**src/rtl/msg_store_if.sv**
```systemverilog
// Writer/marquee-facing bundle of msg_store: byte write handshake plus scroll-step read side.
interface msg_store_if #(
    parameter int DEPTH = 32
);
    localparam int ADDR_W = $clog2(DEPTH);

    logic [7:0]      wr_data;
    logic            wr_valid;
    logic            wr_ready;
    logic            wr_ovf;
    logic            rd_next;
    logic [7:0]      rd_char;
    logic            rd_wrap;
    logic [ADDR_W:0] msg_len;

    modport master (
        output wr_data, wr_valid, rd_next,
        input  wr_ready, wr_ovf, rd_char, rd_wrap, msg_len
    );

    modport slave (
        input  wr_data, wr_valid, rd_next,
        output wr_ready, wr_ovf, rd_char, rd_wrap, msg_len
    );
endinterface

```
**src/rtl/msg_store.sv**
```systemverilog
// Double-buffered message store: writer fills the pending bank, marquee scrolls the active bank.
// Optional MSG_STORE_DEFAULT_EN preloads " HELLO \n" into the active bank at reset (needs DEPTH >= 8).
module msg_store #(
    parameter int DEPTH = 32
) (
    input  logic        clk,
    input  logic        rst,
    msg_store_if.slave  bus
);
    localparam int ADDR_W = $clog2(DEPTH);
`ifdef MSG_STORE_DEFAULT_EN
    localparam logic [ADDR_W:0] DEF_LEN = (DEPTH >= 8) ? (ADDR_W+1)'(8) : (ADDR_W+1)'(0);
`else
    localparam logic [ADDR_W:0] DEF_LEN = {(ADDR_W+1){1'b0}};
`endif

    typedef enum logic {FILL = 1'b0, HOLD = 1'b1} wstate_t;

    logic [7:0]        mem_r [2][DEPTH];
    wstate_t           state_r, state_s;
    logic [ADDR_W-1:0] wr_ptr_r, rd_ptr_r;
    logic [ADDR_W:0]   pend_len_r, msg_len_r, last_idx_s;
    logic              bank_sel_r, pend_sel_s;
    logic [7:0]        rd_char_r, store_byte_s;
    logic              rd_wrap_r, wr_ovf_r, wr_ready_r;
    logic              accept_s, is_nl_s, last_slot_s, ovf_s, wrap_s, swap_s;

    function automatic logic [7:0] hello_byte(input int idx);
        case (idx)
            0:       hello_byte = 8'h20;
            1:       hello_byte = 8'h48;
            2:       hello_byte = 8'h45;
            3:       hello_byte = 8'h4C;
            4:       hello_byte = 8'h4C;
            5:       hello_byte = 8'h4F;
            6:       hello_byte = 8'h20;
            7:       hello_byte = 8'h0A;
            default: hello_byte = 8'h20;
        endcase
    endfunction

    // Write FSM next state, terminator/overflow handling and read wrap/swap decode
    always_comb begin
        accept_s     = bus.wr_valid && (state_r == FILL);
        is_nl_s      = (bus.wr_data == 8'h0A);
        last_slot_s  = (wr_ptr_r == ADDR_W'(DEPTH - 1));
        pend_sel_s   = ~bank_sel_r;
        store_byte_s = bus.wr_data;
        ovf_s        = 1'b0;
        state_s      = state_r;
        last_idx_s   = msg_len_r - (ADDR_W+1)'(1);
        // An empty active bank wraps on every step, so a pending message is picked up at once.
        wrap_s = bus.rd_next &&
                 ((msg_len_r == {(ADDR_W+1){1'b0}}) || ({1'b0, rd_ptr_r} == last_idx_s));
        swap_s = wrap_s && (state_r == HOLD);
        case (state_r)
            FILL: begin
                if (accept_s && (is_nl_s || last_slot_s)) begin
                    state_s = HOLD;
                    if (!is_nl_s) begin
                        store_byte_s = 8'h0A;
                        ovf_s        = 1'b1;
                    end else begin
                        ovf_s        = 1'b0;
                    end
                end else begin
                    state_s = FILL;
                end
            end
            HOLD: begin
                if (swap_s) begin
                    state_s = FILL;
                end else begin
                    state_s = HOLD;
                end
            end
            default: state_s = FILL;
        endcase
    end

    // Bank storage: pending bank written by the writer, optional greeting preload
    always_ff @(posedge clk) begin
`ifdef MSG_STORE_DEFAULT_EN
        if (rst) begin
            for (int i = 0; i < 8; i++) begin
                if (i < DEPTH) begin
                    mem_r[0][i[ADDR_W-1:0]] <= hello_byte(i);
                end
            end
        end else
`endif
        if (accept_s) begin
            mem_r[pend_sel_s][wr_ptr_r] <= store_byte_s;
        end
    end

    // Control state: write FSM, pointers, bank select and pulse outputs
    always_ff @(posedge clk) begin
        if (rst) begin
            state_r    <= FILL;
            wr_ptr_r   <= {ADDR_W{1'b0}};
            rd_ptr_r   <= {ADDR_W{1'b0}};
            pend_len_r <= {(ADDR_W+1){1'b0}};
            msg_len_r  <= DEF_LEN;
            bank_sel_r <= 1'b0;
            rd_wrap_r  <= 1'b0;
            wr_ovf_r   <= 1'b0;
            wr_ready_r <= 1'b1;
        end else begin
            state_r    <= state_s;
            wr_ready_r <= (state_s == FILL);
            wr_ovf_r   <= ovf_s;
            rd_wrap_r  <= wrap_s;
            if (swap_s) begin
                wr_ptr_r <= {ADDR_W{1'b0}};
            end else if (accept_s) begin
                wr_ptr_r <= wr_ptr_r + ADDR_W'(1);
            end
            if (accept_s) begin
                pend_len_r <= {1'b0, wr_ptr_r} + (ADDR_W+1)'(1);
            end
            if (wrap_s) begin
                rd_ptr_r <= {ADDR_W{1'b0}};
            end else if (bus.rd_next) begin
                rd_ptr_r <= rd_ptr_r + ADDR_W'(1);
            end
            if (swap_s) begin
                bank_sel_r <= ~bank_sel_r;
                msg_len_r  <= pend_len_r;
            end
        end
    end

    // Registered character out of the active bank; blank when nothing is active
    always_ff @(posedge clk) begin
        if (rst) begin
            rd_char_r <= 8'h20;
        end else if (msg_len_r == {(ADDR_W+1){1'b0}}) begin
            rd_char_r <= 8'h20;
        end else begin
            rd_char_r <= mem_r[bank_sel_r][rd_ptr_r];
        end
    end

    assign bus.wr_ready = wr_ready_r;
    assign bus.wr_ovf   = wr_ovf_r;
    assign bus.rd_char  = rd_char_r;
    assign bus.rd_wrap  = rd_wrap_r;
    assign bus.msg_len  = msg_len_r;
endmodule

```
**src/flat_wrapper.sv**
```systemverilog
// flat-port wrapper written by rule: the top's interface ports become plain ports
module msg_store_flat 
#(
    parameter int DEPTH = 32
)
  (clk, rst, bus_wr_data, bus_wr_valid, bus_rd_next, bus_wr_ready, bus_wr_ovf, bus_rd_char, bus_rd_wrap, bus_msg_len);
  msg_store_if #(.DEPTH(DEPTH)) bus_i ();
  input  logic clk;
  input  logic rst;
  input wire logic [$bits(bus_i.wr_data)-1:0] bus_wr_data;
  input wire logic [$bits(bus_i.wr_valid)-1:0] bus_wr_valid;
  input wire logic [$bits(bus_i.rd_next)-1:0] bus_rd_next;
  output wire logic [$bits(bus_i.wr_ready)-1:0] bus_wr_ready;
  output wire logic [$bits(bus_i.wr_ovf)-1:0] bus_wr_ovf;
  output wire logic [$bits(bus_i.rd_char)-1:0] bus_rd_char;
  output wire logic [$bits(bus_i.rd_wrap)-1:0] bus_rd_wrap;
  output wire logic [$bits(bus_i.msg_len)-1:0] bus_msg_len;
  assign bus_i.wr_data = bus_wr_data;
  assign bus_i.wr_valid = bus_wr_valid;
  assign bus_i.rd_next = bus_rd_next;
  assign bus_wr_ready = bus_i.wr_ready;
  assign bus_wr_ovf = bus_i.wr_ovf;
  assign bus_rd_char = bus_i.rd_char;
  assign bus_rd_wrap = bus_i.rd_wrap;
  assign bus_msg_len = bus_i.msg_len;
  msg_store #(.DEPTH(DEPTH)) u_core (.clk(clk), .rst(rst), .bus(bus_i));
endmodule
```
**config.mk**
```make
export PLATFORM = ihp-sg13g2
export DESIGN_NAME = msg_store_flat
export DESIGN_NICKNAME = d
export VERILOG_FILES = /design/src/rtl/msg_store_if.sv /design/src/rtl/msg_store.sv /design/src/flat_wrapper.sv
export SDC_FILE = /design/constraint.sdc
export NUM_CORES = 1
export LEC_CHECK = 0
export ABC_AREA = 1
export BUFFER_PORTS_ARGS = -buffer_cell sg13g2_buf_2
export CORE_ASPECT_RATIO = 1.25
export CORE_MARGIN = 24
export CORE_UTILIZATION = 34
export CTS_BUF_LIST = sg13g2_buf_4 sg13g2_buf_8
export CTS_CLUSTER_DIAMETER = 200
export CTS_CLUSTER_SIZE = 4
export DETAILED_ROUTE_END_ITERATION = 16
export HOLD_SLACK_MARGIN = 0.02
export SYNTH_ARGS = -nofsm -noshare
export SYNTH_HDL_FRONTEND = slang
export SYNTH_SLANG_ARGS = --single-unit
```
**constraint.sdc**
```tcl
create_clock -name clk -period 1.4 [get_ports clk]
set_input_delay 0.21 -clock clk [delete_from_list [all_inputs] [get_ports clk]]
set_output_delay 0.21 -clock clk [all_outputs]
set_load 0.02 [all_outputs]
```
==> results.md, run 1 <==
* WL final at between 100000 and 150000 um
* Metal3 Wirelength at ~45000 um
* Setup Skew at between 15 and 20 ps
* Core Rows at 112
* Peak Freq at approximately 0.65 GHz
* Rel. slew slack at about nine tenths
* Setup violators final at 36
* FF+latch count, synth at 548
* TritonCTS clock tree: done
* Setup crit end kind: flip-flop
* Part of the power in registers at 56.1%
* RSZ-0062 raised after global routing: true
* Most frequent cell after synthesis: o21ai_1
* Later-pin clock latency in the skew report at 430 ps
* First-pass GRT wire length at roughly 160000 um
* Int Power at between 30 and 40 mW
* Die ar. at 0.187 mm2
* Antenna cells at 0
* Status: complete, but fails checks
* Final instance area at 0.0663 mm2
* Die X at 392 um
* Area Growth Syn to Fin at 32.1%
* Crit path DAT at approximately 1900 ps
* Total negative slack at -913 ps
* Max-fanout violation count at 1
* Worst hold path type: in2reg
* Synth cell types at 31
* Crit start category: flip-flop
* GRT Util Overall at 7.47%
* Uppermost layer routed: Metal4
* Hold Vio Cnt, Final at 0
* Setup ws final at -149 ps
* Final net count at around 4300
* Sequential area share after synthesis at between 50% and 60%
* Peak VDD IR at 11.7 mV
* Tightest Pin Transition at roughly 260 ps
* Failing checks: max-fanout violations, negative setup slack
* Crit path max-delay family: simple AND/OR/NAND/NOR gates
* Syn avg cell area at around 16 um2
* Vias in the first global route at ~24000
* WL Metal2 at about 60000 um
* Yosys top cell by area: dfrbpq_1
* Core area at roughly 0.15 mm2
* Worst path bufs/invs at 5
* Clock power frac at between 30% and 40%
* Max cap viols at 0
* Synthesis warning total at 1
* Initial antenna violation count at 0
* Largest stage delay, worst path at ~200 ps
* Reg clk slew, reported paths at 30 ps
* Port bufs at 28
* Fin. max-slew vios at 0
* Cell Pwr Density at ~600 mW/mm2
* Detailed-route via count at between 20000 and 25000
* Fin crit share at 111%
* First DRT Iteration DRCs at 1455
* FF/Latch Area at between 0.02 and 0.03 mm2
* Leakage at approximately 5400 nW
* Gpl congestion at 0.480
* DP Area at 0.0580 mm2
* DR WL/cell at between 20 and 30 um
* Post-route ant nets at 0
* Well-Tap Cells at 0
* CTS root buf: buf_8
* CTS buffer count at 186
* Main flop type after synthesis: dfrbpq_1
* DR vias/cell at between 5 and 6
* Top post-synthesis cells by area: dfrbpq_1 (53%), o21ai_1 (13%), nand2_1 (8.7%), nand3_1 (3.7%), a21oi_1 (3.7%)
* Area occupied by multi-input gates at 0.0182 mm2
* DIE HEIGHT at between 400 and 500 um
* Initial core utilization at between 30% and 40%
* Slowest CP cell: dfrbpq_2
* Drt pass-1 iters at 5
* Clock sink total at about 550
* Hpwl dp at about 83000 um
* Top Ports at 29
* Largest net degree at the start of global routing at 17
* Final min period at about 1500 ps
* Share of layout cells above drive strength 1 at 18.0%
* Worst endpoint required time at between 1500 and 2000 ps
* Share of the synthesized area in the top cell type at approximately 53%
* GRT overflow at 0
* CP Cell Sequence: inv_4 > buf_16 > buf_8 > buf_2 > buf_2 > a21oi_1 > o21ai_1 > a21oi_2 > nor2_2 > nand2_1 > nand3_1 > nand3_1 > nand2_2 > nor2b_1
* Htree depth at 5
* Combinational group share of total power at around 4%
* Clock Tree Buf Depth at 4
* DRC Markers at 0
* Number of fillers in the final layout at between 8000 and 9000
* Cells after synthesis at roughly 3100
* Synthesized cell area at roughly 0.05 mm2
* Switching part of the total at ~16%
* NetSw at roughly 6.1 mW
* WS Path Type: reg2reg
* CP Max Fanout at 8
* Synth top cells by count: o21ai_1 (696), nand2_1 (602), dfrbpq_1 (548)
* Routed length on Metal4 at between 5000 and 6000 um
-- final timing paths --
kind,startpoint,to,slack [ps],cells past startpoint
worst min register to register,u_core.mem_r[0][7],u_core.mem_r[0][7],280,2
worst max register to register,flip-flop,u_core.bus.rd_char[0],-150,14
worst min-delay path,bus_wr_valid,u_core.wr_ptr_r[0],180,6
worst max-delay path,flip-flop,u_core.bus.rd_char[0],-150,14
-- cells in the final DEF (no fill, tap or decap), types with 31 or more instances in the layout --
cell type / instances
a21oi_1: 177
a21oi_2: 31
buf_1: 270
buf_16: 74
buf_2: 137
buf_4: 115
buf_8: 336
dfrbpq_1: 540
inv_1: 173
nand2_1: 589
nand2b_1: 172
nand3_1: 204
nor2_1: 70
o21ai_1: 696
tiehi: 548
-- final cells by class --
type,instances,share of cell area (%)
Sequential cell,548,40.5
Multi-Input combinational cell,2082,27.5
Timing Repair Buffer,739,17.5
Clock buffer,195,6.94
Tie cell,548,6.00
Inverter,185,1.58
-- state kept, by name, summed over array words and instances (netlist names), named ones only --
name and flops:
u_core.wr_ptr_r 5, u_core.bus.rd_char 8, u_core.bus.msg_len 6, u_core.mem_r 512, u_core.rd_ptr_r 5, u_core.state_r 1, u_core.bus.wr_ovf 1, u_core.bus.wr_ready 1
u_core.pend_len_r 6, u_core.bus.rd_wrap 1, u_core.bank_sel_r 1
-- worst register-to-register path, stage delays in order (launching register included) --
cell	delay [ps]
dfrbpq_2	200
inv_4	50
buf_16	90
buf_8	80
buf_2	110
buf_2	100
a21oi_1	70
o21ai_1	80
a21oi_2	120
nor2_2	70
nand2_1	40
nand3_1	140
nand3_1	140
nand2_2	70
nor2b_1	60
-- power by group through the flow --
stage                     clock (mW)  combinational, mW  sequential [mW]
after floorplan                    0              0.767             21.8
after global placement             0               1.17             21.8
after detailed placement           0               1.18             21.8
after CTS                       15.4               1.20             21.7
after global routing            16.2               1.66             21.7
final                           15.4               1.54             21.7
-- metal layers --
| layer | vias up | global-route usage, % |
|---|---|---|
| Metal1 | 12600 | - |
| Metal2 | 11100 | 19.1 |
| Metal3 | 679 | 11.2 |
| Metal4 | 0 | 0.349 |
| Metal5 | - | 0 |
-- cells by family after synthesis --
| group | Yosys count | share of synthesized area (%) |
|---|---|---|
| flip-flops | 548 | 53.5 |
| multiplexers | 7 | 0.253 |
| AND/OR/NAND/NOR | 1157 | 18.7 |
| other | 1 | 0.0145 |
| XOR/XNOR | 4 | 0.116 |
| AO/OA/AOI/OAI | 914 | 16.6 |
| buffers and inverters | 505 | 10.8 |
-- per-stage QoR --
stage               util, %  setup slack [ps]  cells  power [mW]  hold WS (ps)
floorplan                 -               130   3683        22.6           254
global placement       39.9              -275   4033        23.0           266
detailed placement     39.9              -359   4039        23.0           274
CTS                    43.7              -184   4244        38.3          58.1
global route           45.6              -285   4297        39.6           114
finish                 45.6              -149   4297        38.6           175
-- timing repair --
| action | CTS | global route |
|---|---|---|
| setup buffers | 10 | 59 |
| gates resized for setup | 118 | 220 |
| hold buffers | 2 | 0 |
| pin swaps | 35 | 66 |
| endpoints found under the hold margin | 3 | 0 |
| setup endpoints to repair | 162 | 470 |
(Power assumes the default switching activity.)
==> inputs of run 2 (changes only) <==
Settings changed: CORE_UTILIZATION 34 to 62, CTS_BUF_LIST sg13g2_buf_4 sg13g2_buf_8 to not set, GPL_ROUTABILITY_DRIVEN set to 0, PLACE_DENSITY set to 0.82.
==> run 2 against run 1 <==
  * The flow still finishes with violations (max-fanout violations, negative setup slack)
  * Sequential power hardly changed
  * Flip-flop and latch count stayed put
  * Die area decreased by 41%
  * Maximum frequency decreased by 18%
  * Setup slack got worse by 330 ps
  * Sequential share of layout area shrank 2.5 points
  * Combinational power grew 18%
  * Wire length grew 93%
  * Utilization grew 43 points
  * Cell area is 6.5% higher
==> results.md, run 2 (synthesis results as in run 1) <==
* CP endpoint: u_core.bank_sel_r
* Htree depth at 5
* Metal3 Wirelength at ~71000 um
* Initial core utilization at between 60% and 70%
* Final min period at ~1900 ps
* Uppermost layer routed: Metal5
* TritonCTS clock tree: done
* Vias in the first global route at roughly 30000
* Finished Layout Cells at between 4000 and 5000
* Core area at 0.0798 mm2
* Tightest Pin Transition at between 300 and 400 ps
* Die ar. at 0.111 mm2
* DP Area at about 0.058 mm2
* Leakage at ~1500 nW
* Setup crit end kind: flip-flop
* Top Ports at 29
* Share of layout cells above drive strength 1 at 20.0%
* R2R Setup Slk at -480 ps
* WHS at about 150 ps
* Reg clk slew, reported paths at around 20 ps
* Final net count at 4347
* FF-to-FF Start: u_core.bus.msg_len[0]
* Final core occ at about 88%
* Max cap viols at 0
* CP Max Fanout at 4
* Setup Skew at about 17 ps
* Peak VDD IR at about 16 mV
* Total negative slack at -22920 ps
* Cells on worst reg2reg path at 13
* WL final at 215000 um
* Reg with most FFs: u_core.mem_r
* Antenna cells at 0
* Worst hold path type: in2reg
* Port bufs at 28
* Commonest non-fill, non-tap cell in the layout: o21ai_1
* GRT Util Overall at between 10% and 20%
* Setup violators final at ~270
* Die X at 302 um
* Routed length on Metal4 at 62300 um
* Area Growth Syn to Fin at 40.6%
* First DRT Iteration DRCs at slightly below 7000
* Cell Pwr Density at between 700 and 800 mW/mm2
* DRC Markers at 0
* Most frequent cells in the layout: o21ai_1 (696), nand2_1 (574), tiehi (548), dfrbpq_1 (538), buf_1 (284)
* Placed cells at 4005
* RSZ-0062 raised after global routing: true
* Fin. max-slew vios at 0
* CTS buffer count at between 150 and 200
* CTS root buf: buf_16
* Peak Freq at roughly 0.53 GHz
* Largest register FFs at 512
* Number of fillers in the final layout at between 1000 and 1500
* Placement Setup Slack at -423 ps
* Initial antenna violation count at 1
* Worst endpoint required time at about 1700 ps
* Crit start category: flip-flop
* Core Rows at 83
* Crit path DAT at approximately 2100 ps
* Well-Tap Cells at 0
* Hold Vio Cnt, Final at 0
* WL Metal2 at approximately 77000 um
* DR vias/cell at a little over 8
* Total power at around 52 mW
* GRT overflow at 0
* Later-pin clock latency in the skew report at 400 ps
* DIE HEIGHT at about 370 um
* WS Path Type: reg2reg
* Max-fanout violation count at 1
* DR WL/cell at around 50 um
* Fin crit share at 135%
* Post-route ant nets at 0
* Clock Tree Buf Depth at 4
* Final instance area at 0.0706 mm2
* CP startpoint: u_core.bus.msg_len[0]
* Hpwl dp at about 86000 um
* Failing checks: max-fanout violations, negative setup slack
* Clock sink total at approximately 550
* First-pass GRT wire length at roughly 250000 um
* Rel. slew slack at about 84%
* Reg-to-reg endpoint: u_core.bank_sel_r
* Setup ws final at -483 ps
* Largest net degree at the start of global routing at 17
* Detailed-route via count at 35400
* Status: complete, but fails checks
* Drt pass-1 iters at 8
* Number of hold buffers added after CTS at 0
==> run 2: cell count changes in the layout (fill, tap and decap cells not counted), moves of 14 or more <==
cell     delta
buf_4      +24
buf_16    +177
buf_2      +35
a21oi_1    -18
a21oi_2    +18
nand2_1    -15
buf_8     -203
buf_1      +14
nand2_2    +15
==> run 2: power breakdown <==
part	internal [mW]	switching (mW)	total, mW
Combinational	0.652	1.15	1.81
Clock	20.2	8.30	28.5
Sequential	21.6	0.167	21.7
Total	42.4	9.62	52.1
==> run 2: final cells by class <==
type	count	area (um2)	share of cell area [%]
Clock buffer	195	8850	12.5
Multi-Input combinational cell	2082	18500	26.2
Inverter	185	1060	1.50
Sequential cell	548	26900	38.1
Timing Repair Buffer	784	11300	16.0
Tie cell	548	3980	5.64
==> run 2: how the worst min path moves through the flow <==
stage | end | slack [ps] | depth (start not counted) | start
final | u_core.mem_r[1][37] | 150 | 4 | bus_wr_data[5]
after global routing | u_core.mem_r[1][37] | 100 | 4 | bus_wr_data[5]
after CTS | u_core.bus.wr_ovf | 80 | 5 | bus_wr_valid
after detailed placement | u_core.mem_r[1][7] | 270 | 1 | u_core.mem_r[1][7]
after global placement | u_core.mem_r[1][2] | 270 | 1 | u_core.mem_r[1][2]
after floorplan | u_core.mem_r[1][0] | 250 | 2 | u_core.mem_r[1][0]
==> run 2: worst max-delay path, stage by stage, from the launching register on <==
cell	delay [ps]
dfrbpq_2	200
nor2_2	120
buf_1	110
nand4_1	210
buf_1	140
nand2_2	50
xnor2_1	150
nand2_2	120
nand2_2	70
nand3_1	170
buf_4	140
nand2_2	50
buf_1	90
nor2b_2	130
==> run 2: metal layers <==
metal,GRT usage [%],vias to the layer above
Metal1,-,12600
Metal5,0.303,-
Metal4,9.33,663
Metal2,50.5,16100
Metal3,23.6,6026
==> run 2: repair_timing <==
action,4_1_cts,5_1_grt
resized for setup,136,266
pin swaps,72,132
setup buffers,48,109
endpoints found under the setup margin,383,486
